[config.mk]
export PLATFORM = asap7
export DESIGN_NAME = du_ex_register_way0
export DESIGN_NICKNAME = d
export VERILOG_FILES = /design/src/rtl/core_way0_pkg.sv /design/src/rtl/skid_buffer_2entry.sv /design/src/rtl/du_ex_register_way0.sv
export SDC_FILE = /design/constraint.sdc
export NUM_CORES = 1
export LEC_CHECK = 0
export ABC_AREA = 1
export CAP_MARGIN = 20
export CORE_UTILIZATION = 45
export CORNER = BC
export CTS_CLUSTER_SIZE = 28
export DETAILED_ROUTE_END_ITERATION = 8
export DONT_BUFFER_PORTS = 1
export GPL_TIMING_DRIVEN = 0
export HOLD_SLACK_MARGIN = 10.0
export PLACE_DENSITY = 0.65
export SYNTH_ARGS = -nofsm -noshare
export SYNTH_HDL_FRONTEND = slang
export SYNTH_SLANG_ARGS = --single-unit
[constraint.sdc]
# times in ps, capacitances in fF
create_clock -name clk -period 390 [get_ports clk]
set_input_delay 117 -clock clk [delete_from_list [all_inputs] [get_ports clk]]
set_output_delay 117 -clock clk [all_outputs]
set_load 3 [all_outputs]
[src/rtl/core_way0_pkg.sv]
// Shared types and widths for the way0 decode/execute boundary.
//   du_bundle_t  : decoded instruction bundle handed from DU to EX
//   skid_state_t : occupancy state of the 2-entry pipeline register
package core_way0_pkg;

    localparam int DATA_W   = 32;
    localparam int PID_W    = 2;
    localparam int OPCODE_W = 7;
    localparam int FUNCT3_W = 3;
    localparam int FUNCT7_W = 7;
    localparam int REG_W    = 5;
    localparam int SHAMT_W  = 5;

    typedef struct packed {
        logic [PID_W-1:0]    pID;
        logic [DATA_W-1:0]   instAddr;
        logic [REG_W-1:0]    rdAddr;
        logic                rdWriteEnable;
        logic [DATA_W-1:0]   rs1ReadData;
        logic [DATA_W-1:0]   rs2ReadData;
        logic [DATA_W-1:0]   imm;
        logic [OPCODE_W-1:0] opCode;
        logic [FUNCT3_W-1:0] funct3;
        logic [FUNCT7_W-1:0] funct7;
        logic [SHAMT_W-1:0]  shamt;
    } du_bundle_t;

    typedef enum logic [1:0] {
        EMPTY = 2'd0,
        ONE   = 2'd1,
        TWO   = 2'd2
    } skid_state_t;

endpackage

[src/rtl/skid_buffer_2entry.sv]
// Generic 2-entry skid buffer with valid/ready handshake on both sides and
// a synchronous flush.
//   clk, reset_n        : clock, asynchronous active-low reset
//   valid_i/ready_o     : upstream handshake, data_i sampled on accept
//   flush_i             : drop everything held and anything offered this cycle
//   valid_o/ready_i     : downstream handshake, data_o driven from entry M
//   occupancy_o         : number of held entries (0..2)
// ready_o is decoded from the state flops only, so there is no
// combinational path from ready_i to ready_o.
module skid_buffer_2entry #(
    parameter int W = 8
) (
    input  logic         clk,
    input  logic         reset_n,
    input  logic         valid_i,
    output logic         ready_o,
    input  logic         flush_i,
    input  logic [W-1:0] data_i,
    output logic         valid_o,
    input  logic         ready_i,
    output logic [W-1:0] data_o,
    output logic [1:0]   occupancy_o
);
    import core_way0_pkg::*;

    skid_state_t  state_q, state_d;
    logic [W-1:0] m_q, m_d;   // main entry, always the oldest held item
    logic [W-1:0] s_q, s_d;   // skid entry, only valid in TWO
    logic         acc, iss;

    assign ready_o = (state_q != TWO);
    assign valid_o = (state_q != EMPTY);
    assign acc     = valid_i & ready_o;
    assign iss     = valid_o & ready_i;

    // Stale M content is masked so nothing leaks while the output is invalid.
    assign data_o  = valid_o ? m_q : '0;

    always_comb begin
        occupancy_o = 2'd0;
        case (state_q)
            ONE:     occupancy_o = 2'd1;
            TWO:     occupancy_o = 2'd2;
            default: occupancy_o = 2'd0;
        endcase
    end

    always_comb begin
        state_d = state_q;
        m_d     = m_q;
        s_d     = s_q;
        if (flush_i) begin
            // Offered input is dropped; a completing issue needs no bookkeeping.
            state_d = EMPTY;
        end else begin
            case (state_q)
                EMPTY: begin
                    if (acc) begin
                        state_d = ONE;
                        m_d     = data_i;
                    end
                end
                ONE: begin
                    if (acc && iss) begin
                        m_d = data_i;
                    end else if (acc) begin
                        state_d = TWO;
                        s_d     = data_i;
                    end else if (iss) begin
                        state_d = EMPTY;
                    end
                end
                TWO: begin
                    // Promote the skid entry so FIFO order is preserved.
                    if (iss) begin
                        state_d = ONE;
                        m_d     = s_q;
                    end
                end
                default: state_d = EMPTY;
            endcase
        end
    end

    always_ff @(posedge clk or negedge reset_n) begin
        if (!reset_n) begin
            state_q <= EMPTY;
            m_q     <= '0;
            s_q     <= '0;
        end else begin
            state_q <= state_d;
            m_q     <= m_d;
            s_q     <= s_d;
        end
    end

endmodule

[src/rtl/du_ex_register_way0.sv]
// Pipeline register between DecoderUnit_way0 and the way0 execute unit.
// Packs the decoded fields into du_bundle_t, passes them through a 2-entry
// skid buffer and unpacks them bit-exact on the EX side.
//   clk, reset_n         : clock, asynchronous active-low reset
//   valid_i/ready_o      : DU side handshake
//   jumpFlag_i           : flush all held and offered instructions
//   *_i                  : decoded bundle from DU
//   valid_o/ready_i      : EX side handshake
//   *_o                  : registered bundle to EX
//   occupancy_o          : entries held (0..2)
module du_ex_register_way0 #(
    parameter int DATA_W = 32,
    parameter int PID_W  = 2
) (
    input  logic              clk,
    input  logic              reset_n,
    input  logic              valid_i,
    output logic              ready_o,
    input  logic              jumpFlag_i,
    input  logic [PID_W-1:0]  pID_i,
    input  logic [DATA_W-1:0] instAddr_i,
    input  logic [4:0]        rdAddr_i,
    input  logic              rdWriteEnable_i,
    input  logic [DATA_W-1:0] rs1ReadData_i,
    input  logic [DATA_W-1:0] rs2ReadData_i,
    input  logic [DATA_W-1:0] imm_i,
    input  logic [6:0]        opCode_i,
    input  logic [2:0]        funct3_i,
    input  logic [6:0]        funct7_i,
    input  logic [4:0]        shamt_i,
    output logic              valid_o,
    input  logic              ready_i,
    output logic [PID_W-1:0]  pID_o,
    output logic [DATA_W-1:0] instAddr_o,
    output logic [4:0]        rdAddr_o,
    output logic              rdWriteEnable_o,
    output logic [DATA_W-1:0] rs1ReadData_o,
    output logic [DATA_W-1:0] rs2ReadData_o,
    output logic [DATA_W-1:0] imm_o,
    output logic [6:0]        opCode_o,
    output logic [2:0]        funct3_o,
    output logic [6:0]        funct7_o,
    output logic [4:0]        shamt_o,
    output logic [1:0]        occupancy_o
);
    import core_way0_pkg::*;

    localparam int BW = $bits(du_bundle_t);

    du_bundle_t in_b, out_b;

    // Field order matches du_bundle_t declaration order.
    assign in_b = {pID_i, instAddr_i, rdAddr_i, rdWriteEnable_i,
                   rs1ReadData_i, rs2ReadData_i, imm_i,
                   opCode_i, funct3_i, funct7_i, shamt_i};

    skid_buffer_2entry #(.W(BW)) u_skid (
        .clk         (clk),
        .reset_n     (reset_n),
        .valid_i     (valid_i),
        .ready_o     (ready_o),
        .flush_i     (jumpFlag_i),
        .data_i      (in_b),
        .valid_o     (valid_o),
        .ready_i     (ready_i),
        .data_o      (out_b),
        .occupancy_o (occupancy_o)
    );

    assign pID_o           = out_b.pID;
    assign instAddr_o      = out_b.instAddr;
    assign rdAddr_o        = out_b.rdAddr;
    assign rdWriteEnable_o = out_b.rdWriteEnable;
    assign rs1ReadData_o   = out_b.rs1ReadData;
    assign rs2ReadData_o   = out_b.rs2ReadData;
    assign imm_o           = out_b.imm;
    assign opCode_o        = out_b.opCode;
    assign funct3_o        = out_b.funct3;
    assign funct7_o        = out_b.funct7;
    assign shamt_o         = out_b.shamt;

endmodule
==> out/qor.txt, run 1 <==
Worst Setup End Kind: output port
Final period util: 92.40%
Drt total wl: 5.908 mm
IO Pins: 325
Drc violations: 0
CP max stage delay: 41 ps
Final core occ: 50.12%
Routed len/inst: 2.417 µm
Cell type with the largest total area after synthesis: DFFASRHQNx1
Crit Path Class: reg2out
Power Density: 14540 mW/mm²
Largest net degree at the start of global routing: 319
Final setup vio count: 0
Post-DP HPWL: 4.353 mm
Max transition margin: 15.19%
Cell Chain, Critical Path: BUFx4f > NAND2x2 > BUFx2 > BUFx2 > AND2x2
Longest Clk Path Bufs: 3
First-pass GRT wire length: 9.002 mm
Die area: 700.2 µm²
CP arrival: 243 ps
Slowest CP cell: DFFASRHQNx1
Int Power: 0.002721 W
CTS sink cnt: 318
Worst-path clk slew: 18 ps
GR Overflow Total: 0
Max-capacitance violation count: 0
Worst Skew: 7.300 ps
Number of global-route vias before repair: 15500
Switching pwr: 0.001601 W
Clock Latency Late Sink: 72 ps
Synthesized area per cell: 0.1411 µm²
Tot GR Track Use: 10.11%
Worst vdd ir: 3.832 mV
Seq pwr share: 46.3%
H-Tree Depth: 1
Clk pwr share: 22.7%
Via density per instance: 6.892
M2 wire length: 2.146 mm
Worst hold path type: in2async
Number of diodes: 0
Die Width: 26.46 µm
CP Max Fanout: 10
Max frequency: 2775 MHz
Period minus WS final: 360.4 ps
Lkg Pwr: 149.2 nW
M4 WL: 749 µm
Drt first pass iters: 5
Top Layer Used: M5
I/O Buffers: 0
Synth area leaders: DFFASRHQNx1 45%, NAND2x1 16%, OAI21x1 14%, AOI21x1 7.0%, NOR2x1 5.2%
Yosys reg bits: 318
Count of different cell masters after synthesis: 19
Num CTS Buffers: 19
Buf+Inv Stages, Crit Path: 3
Initial core utilization: 45.40%
Stages on worst setup path: 5
Die Y: 26.46 µm
Synthesis-to-finish area growth: 10.39%
Core area: 593.1 µm²
Cells after Synth: 1908
Max-slew violation count: 0
CTS tree: built
Sw frac: 37.05%
Drt initial violations: 341
Logic pwr share: 31.0%
CP most frequent cell: BUFx2
Wire length on M3: 2.698 mm
Worst slew pin tran: 271.4 ps
Reg2reg path depth: 8
NumNets Final: 2414
Post-synthesis sequential area ratio: 44.76%
Delay-heaviest family, CP: buffers and inverters
Share of layout cells above drive strength 1: 15.28%
Root Buffer Master: BUFx8
Gpl congestion: 0.5544
Final TNS setup: 0 ps
Fin. Hold Viols: 0
Vias: 16850
Worst endpoint required time: 273 ps
RSZ-0062 raised after global routing: false
Core Rows: 90
Post-Synthesis Cell Area: 269.3 µm²
CP Launch Type: flip-flop
Post-DRT Antenna Nets: 0
Area share of the largest cell type after synthesis: 44.76%
Yosys warnings: 1
Status: finished, final reports clean
[worst reg2reg max path: stages (launching register included)]
cell and delay, ps:
DFFASRHQNx1 50, BUFx3 23, BUFx3 15, AOI21x1 8, BUFx3 19, BUFx2 33, BUFx2 51, OAI21x1 14
NAND2x1 11
[through the flow]
stage                     cells  instance area, µm²  worst slack [ps]  power [W]  hold slack (ps)
after floorplan            2225               283.2             114.1   0.003197            40.50
after global placement     2405               288.4             73.70   0.003334            41.40
after detailed placement   2405               288.4             71.95   0.003357            41.80
after CTS                  2439               296.1             6.208   0.004325            34.74
after global routing       2444               297.3             13.69   0.004472            22.72
final                      2444               297.3             29.65   0.004322            27.45
[kinds of logic after synthesis]
family,Yosys count,synth area share (%)
AND/OR/NAND/NOR,805,26.37
other,1,0.01624
buffers and inverters,305,8.094
AO/OA/AOI/OAI,479,20.76
flip-flops,318,44.76
[layer usage]
metal	GRT usage [%]	up-vias
M2	22.88	9437
M4	5.043	223
M7	0	-
M1	-	6277
M5	3.161	0
M3	19.01	908
M6	0	0
[timing repair]
action,4_1_cts,5_1_grt
endpoints found under the hold margin,0,0
gates resized for setup,1,0
setup endpoints to repair,19,29
setup buffers,0,3
gates cloned,0,0
hold buffers,0,0
[area by class of cell]
| cell class | instances | area (µm²) |
|---|---|---|
| Timing Repair Buffer | 5 | 1.137 |
| Buffer | 140 | 14.52 |
| Clock buffer | 26 | 6.853 |
| Tie cell | 318 | 13.91 |
| Multi-Input combinational cell | 1284 | 127.0 |
| Clock inverter | 8 | 0.8311 |
| Tap cell | 180 | 5.249 |
| Sequential cell | 318 | 120.5 |
| Inverter | 165 | 7.275 |
| Fill cell | 3040 | 295.8 |
[state kept, by name, summed over array words and instances, names as in the netlist]
register	cells
u_skid.state_q	2
u_skid.s_q	158
u_skid.m_q	158
[power groups by stage]
stage	sequential [W]	combinational [W]	clock, W
after global routing	0.00203	0.00142	0.00103
after CTS	0.00201	0.00132	0.000992
after detailed placement	0.00204	0.00132	0
after global placement	0.00203	0.00131	0
final	0.00200	0.00134	0.000980
after floorplan	0.00201	0.00119	0
[cell usage after synthesis]
| library cell | count |
|---|---|
| NAND2x1 | 482 |
| DFFASRHQNx1 | 318 |
| OAI21x1 | 317 |
| INVx1 | 162 |
| AOI21x1 | 161 |
| NOR2x1 | 160 |
| AND2x2 | 158 |
| BUFx2 | 66 |
| BUFx3 | 35 |
| BUFx6f | 17 |
| BUFx12f | 11 |
| BUFx4f | 11 |
| NAND2x2 | 3 |
| INVx2 | 2 |
| AOI22x1 | 1 |
| INVx3 | 1 |
| NAND3x2 | 1 |
| NOR3x2 | 1 |
| TIEHIx1 | 1 |
[placed cells by master (no fill, tap or decap)]
cell / n
INVx8: 1
BUFx4f: 11
OAI21x1: 317
BUFx12: 3
INVx4: 4
INVx3: 3
DFFASRHQNx1: 318
BUFx6f: 17
NOR2x1: 160
BUFx8: 5
BUFx3: 38
BUFx24: 2
TIEHIx1: 318
NAND3x2: 1
INVx1: 162
INVx11: 1
NAND2x1: 481
NOR3x2: 1
BUFx2: 68
NAND2x2: 4
AND2x2: 158
AOI21x1: 161
INVx2: 2
BUFx16f: 16
AOI22x1: 1
BUFx12f: 11
[final timing paths]
kind / endpoint / slack [ps] / from
max: imm_o[16] / 30 / u_skid.state_q[1]
min reg2reg: u_skid.s_q[23] / 41 / u_skid.s_q[23]
max reg2reg: u_skid.m_q[136] / 154 / u_skid.state_q[0]
min: u_skid.s_q[103] / 27 / reset_n
max in group asynchronous: u_skid.m_q[28] / 155 / reset_n
min in group clk: u_skid.s_q[23] / 41 / u_skid.s_q[23]
No activity file was read; power rests on OpenSTA's default activity.
==> run 2: changes to the inputs <==
Settings changed: PLACE_DENSITY 0.65 to 0.67, RECOVER_POWER from default to 50, SKIP_CTS_REPAIR_TIMING from default to 1.
Clock period 390 ps to 317 ps, I/O delays scaled along.
==> out/qor.txt, run 2 (synthesized netlist as in run 1, its figures left out) <==
Worst endpoint required time: 222 ps (was 273 ps)
Die area: 700.2 µm² (unchanged)
Worst-path clk slew: 14 ps (was 18 ps)
Max-capacitance violation count: 1 (was 0)
Final setup vio count: 0 (unchanged)
Worst Setup End Kind: output port (unchanged)
CP arrival: 216 ps (was 243 ps)
Tot GR Track Use: 10.04% (was 10.11%)
IO Pins: 325 (unchanged)
First-pass GRT wire length: 8.943 mm (was 9.002 mm)
Most frequent cells in the layout: 481 x NAND2x1, 318 x DFFASRHQNx1, 318 x TIEHIx1 (unchanged)
FF-to-FF setup slack: 75 ps (was 154 ps)
Lkg Pwr: 149.7 nW (was 149.2 nW)
Max transition margin: -41.81% (was 15.19%)
Vias: 16650 (was 16850)
Synthesis-to-finish area growth: 10.51% (was 10.39%)
Delay-heaviest family, CP: buffers and inverters (unchanged)
Number of diodes: 0 (unchanged)
Buf+Inv Stages, Crit Path: 3 (unchanged)
Violated checks: capacitance limit, slew limit
I/O Buffers: 0 (unchanged)
Num CTS Buffers: 19 (unchanged)
Die Y: 26.46 µm (unchanged)
Initial core utilization: 45.40% (unchanged)
Finished Cell Area: 297.6 µm² (was 297.3 µm²)
Via density per instance: 6.808 (was 6.892)
H-Tree Depth: 1 (unchanged)
Largest net degree at the start of global routing: 319 (unchanged)
Period minus WS final: 310.9 ps
Commonest non-fill, non-tap cell in the layout: NAND2x1 (unchanged)
Slowest CP cell: DFFASRHQNx1 (unchanged)
Number of global-route vias before repair: 15570 (was 15500)
Status: finished with violations (was finished, final reports clean)
CTS sink cnt: 318 (unchanged)
Clock Latency Late Sink: 70 ps (was 72 ps)
Max frequency: 3217 MHz
Worst slew pin tran: 453.8 ps (was 271.4 ps)
CP max stage delay: 41 ps (about the same)
CP Launch Type: flip-flop (unchanged)
Post-DP HPWL: 4.301 mm (was 4.353 mm)
RSZ-0062 raised after global routing: true (was false)
Max-slew violation count: 113 (was 0)
CTS tree: built (unchanged)
Drt initial violations: 272 (was 341)
Worst Skew: 6.980 ps (was 7.300 ps)
Crit Path Class: reg2out (unchanged)
Root Buffer Master: BUFx8 (unchanged)
Largest regs: u_skid.m_q (158), u_skid.s_q (158), u_skid.state_q (2) (unchanged)
GR Overflow Total: 0 (unchanged)
Core Rows: 90 (unchanged)
Longest Clk Path Bufs: 3 (unchanged)
Gpl congestion: 0.5541 (was 0.5544)
Area after DPL: 288.4 µm² (unchanged)
NumNets Final: 2417 (was 2414)
CP Max Fanout: 10 (unchanged)
Die Width: 26.46 µm (unchanged)
Routed len/inst: 2.407 µm (was 2.417 µm)
Drt total wl: 5.888 mm (was 5.908 mm)
Drc violations: 0 (unchanged)
Cell Chain, Critical Path: BUFx4f > NAND2x2 > BUFx6f > BUFx2 > AND2x2 (was BUFx4f > NAND2x2 > BUFx2 > BUFx2 > AND2x2)
Drt first pass iters: 4 (was 5)
Power Density: 17950 mW/mm² (was 14540 mW/mm²)
Worst vdd ir: 4.801 mV (was 3.832 mV)
Worst hold path type: in2async (unchanged)
Core area: 593.1 µm² (unchanged)
Tot Pwr: 0.005342 W (was 0.004322 W)
Share of layout cells above drive strength 1: 15.31% (was 15.28%)
Final period util: 98.06%
Post-DRT Antenna Nets: 0 (unchanged)
Fin. Hold Viols: 0 (unchanged)
run 2: report_power, final:
| part | switching, W | leakage, nW | internal (W) | total [W] |
|---|---|---|---|---|
| sequential | 0.000350 | 37.9 | 0.00212 | 0.00247 |
| clock | 0.000544 | 7.60 | 0.000674 | 0.00122 |
| combinational | 0.00104 | 104 | 0.000613 | 0.00166 |
| total | 0.00194 | 150 | 0.00341 | 0.00534 |
run 2: worst paths after layout:
path,from,to,cells past startpoint
worst max register to register,u_skid.state_q[0],u_skid.m_q[147],10
min in group clk,instAddr_i[14],u_skid.s_q[138],2
worst max-delay path,u_skid.state_q[1],rs1ReadData_o[17],5
max in group asynchronous,reset_n,u_skid.s_q[22],2
worst min register to register,u_skid.s_q[153],u_skid.s_q[153],1
worst min-delay path,reset_n,u_skid.m_q[105],1
run 2: layout make-up:
cell class / count / area, µm²
Sequential cell: 318 / 120.5
Clock inverter: 2 / 0.1750
Tie cell: 318 / 13.91
Fill cell: 3107 / 295.5
Tap cell: 180 / 5.249
Inverter: 165 / 7.275
Buffer: 138 / 14.73
Multi-Input combinational cell: 1284 / 126.8
Timing Repair Buffer: 10 / 1.181
Clock buffer: 31 / 7.713
run 2: metal layers:
metal,up-vias,track usage (%),part of all wire (%),wire (µm)
M7,-,0,0,0
M3,918,18.97,45,2678
M2,9224,22.20,35,2078
M4,228,5.406,14,801
M1,6283,-,-,-
M6,0,0,0,0
M5,0,3.167,5.6,330
run 2: worst reg2reg max path, stage by stage, from the launching register on:
cell	delay, ps
DFFASRHQNx1	49
BUFx3	21
BUFx3	16
INVx3	8
NAND2x2	14
NAND2x2	8
NOR3x1	24
BUFx2	39
BUFx4f	28
NAND2x1	12
NAND2x1	9
run 2: through the flow:
step                worst slack (ps)  setup TNS (ps)  utilization (%)  hold WS, ps  std cells
detailed placement             21.26               0            48.63        41.81       2405
global placement               20.84               0            48.63        41.40       2405
global route                  -5.668          -447.3            50.18        16.87       2446
CTS                           -53.01           -5487            49.96        13.99       2438
finish                         6.150               0            50.18        21.25       2446
floorplan                      63.02               0                -        40.50       2225
==> run 3: changes to the inputs <==
Settings changed: GPL_TIMING_DRIVEN 0 to default.
Clock period 317 ps to 280 ps, I/O delays scaled along.
==> out/qor.txt, run 3 (synthesized netlist as in run 1, its figures left out) <==
Status: finished with violations (unchanged)
Violated checks: capacitance limit, slew limit, setup timing (was capacitance limit, slew limit)
H-Tree Depth: 1 (unchanged)
Post-DP HPWL: 3.944 mm (was 4.301 mm)
Max frequency: 3182 MHz
Max-slew violation count: 227 (was 113)
Die area: 700.2 µm² (unchanged)
Worst vdd ir: 6.214 mV (was 4.801 mV)
Finished Cell Area: 297.4 µm² (was 297.6 µm²)
Worst Setup End Kind: async pin (was output port)
Dpl cells: 2347 (was 2405)
Period minus WS final: 314.3 ps
CTS tree: built (unchanged)
Most frequent cells in the layout: 479 x NAND2x1, 318 x DFFASRHQNx1, 318 x TIEHIx1 (was 481 x NAND2x1, 318 x DFFASRHQNx1, 318 x TIEHIx1)
First-pass GRT wire length: 8.403 mm (was 8.943 mm)
Drt initial violations: 268 (was 272)
Vias: 16890 (was 16650)
Post-DRT Antenna Nets: 0 (unchanged)
Clock Latency Late Sink: 67 ps (was 70 ps)
CP Max Fanout: 109 (was 10)
Drt first pass iters: 4 (unchanged)
Power Density: 20270 mW/mm² (was 17950 mW/mm²)
Drt total wl: 5.469 mm (was 5.888 mm)
Largest net degree at the start of global routing: 145 (was 319)
Synthesis-to-finish area growth: 10.43% (was 10.51%)
Logic pwr share: 32.1% (was 31.0%)
CTS sink cnt: 318 (unchanged)
Clk pwr share: 21.5% (was 22.8%)
Final setup vio count: 184 (was 0)
Root Buffer Master: BUFx8 (unchanged)
Final period util: 112.3%
Die Width: 26.46 µm (unchanged)
CP Launch Type: primary input (was flip-flop)
Switching pwr: 0.002202 W (was 0.001936 W)
Num CTS Buffers: 18 (was 19)
Max transition margin: -64.63% (was -41.81%)
Number of global-route vias before repair: 15310 (was 15570)
Lkg Pwr: 147.7 nW (was 149.7 nW)
Fin. Hold Viols: 0 (unchanged)
Via density per instance: 6.960 (was 6.808)
NumNets Final: 2399 (was 2417)
Worst Skew: 6.697 ps (was 6.980 ps)
Initial core utilization: 45.40% (unchanged)
Gpl congestion: 0.5603 (was 0.5541)
Commonest non-fill, non-tap cell in the layout: NAND2x1 (unchanged)
Die Y: 26.46 µm (unchanged)
Largest regs: u_skid.m_q (158), u_skid.s_q (158), u_skid.state_q (2) (unchanged)
Tot GR Track Use: 9.197% (was 10.04%)
Longest Clk Path Bufs: 3 (unchanged)
Int Power: 0.003826 W (was 0.003406 W)
Max-capacitance violation count: 2 (was 1)
Sw frac: 36.53% (was 36.24%)
Share of layout cells above drive strength 1: 14.78% (was 15.31%)
FF-to-FF setup slack: 21 ps (was 75 ps)
Layout Cells excl Fill: 2426 (was 2446)
Drc violations: 0 (unchanged)
Filler cells: 2987 (was 3107)
Core area: 593.1 µm² (unchanged)
IO Pins: 325 (unchanged)
Core Rows: 90 (unchanged)
Worst endpoint required time: 376 ps (was 222 ps)
Area after DPL: 284.2 µm² (was 288.4 µm²)
CP arrival: 410 ps (was 216 ps)
RSZ-0062 raised after global routing: true (unchanged)
Crit Path Class: in2async (was reg2out)
Seq pwr share: 46.4% (was 46.2%)
Setup slack after layout: -34.30 ps (was 6.150 ps)
GR Overflow Total: 0 (unchanged)
Routed len/inst: 2.254 µm (was 2.407 µm)
Final core occ: 50.14% (was 50.18%)
Worst-path clk slew: 22 ps (was 14 ps)
Worst slew pin tran: 526.8 ps (was 453.8 ps)
Worst hold path type: in2reg (was in2async)
I/O Buffers: 0 (unchanged)
Number of diodes: 0 (unchanged)
[run 3: cell count changes in the layout (fill, tap and decap cells not counted), sizes merged]
| cell | previous run | this run |
|---|---|---|
| BUF | 179 | 159 |
[run 3: stage by stage]
step / total power, W / hold WS (ps) / setup TNS [ps] / setup WS (ps)
floorplan: 0.004452 / 40.50 / 0 / 37.12
global placement: 0.004643 / 41.40 / 0 / 38.85
detailed placement: 0.004676 / 41.80 / 0 / 36.90
CTS: 0.005957 / -7.992 / -2623 / -26.51
global route: 0.006231 / 10.02 / -3454 / -29.61
finish: 0.006028 / 10.65 / -2872 / -34.30
[run 3: path summary, 6_finish.rpt]
kind / start / end / depth (start not counted)
worst max-delay path: reset_n / u_skid.s_q[29] / 3
worst min-delay path: shamt_i[3] / u_skid.s_q[3] / 2
worst max register to register: u_skid.state_q[1] / u_skid.m_q[46] / 9
worst min register to register: u_skid.s_q[149] / u_skid.s_q[149] / 1
max in group clk: u_skid.state_q[1] / rs2ReadData_o[3] / 4
min in group asynchronous: reset_n / u_skid.m_q[100] / 1
[run 3: final cells by class]
class	instances	area (µm²)	area share, %
Inverter	165	7.319	2.461
Clock inverter	2	0.1750	0.05883
Tap cell	180	5.249	1.765
Timing Repair Buffer	131	14.08	4.736
Clock buffer	28	6.984	2.348
Sequential cell	318	120.5	40.54
Multi-Input combinational cell	1284	129.1	43.42
Tie cell	318	13.91	4.677
[run 3: metal layers]
layer	up-vias	wire [µm]	global-route usage, %	share of wire (%)
M7	-	0	0	0
M6	0	2	0	0.037
M5	2	239	2.298	4.4
M4	218	716	4.598	13
M3	919	2593	18.07	47
M2	9502	1917	20.34	35
M1	6244	-	-	-
[run 3: worst max-delay path: stages]
cell	delay [ps]
BUFx2	14
BUFx2	53
BUFx2	114
[run 3: power groups by stage]
stage	registers [W]	logic, W	clock network (W)
6_report	0.00280	0.00193	0.00130
4_1_cts	0.00280	0.00185	0.00132
2_1_floorplan	0.00280	0.00166	0
5_1_grt	0.00283	0.00204	0.00137
3_5_place_dp	0.00284	0.00184	0
3_3_place_gp	0.00282	0.00182	0
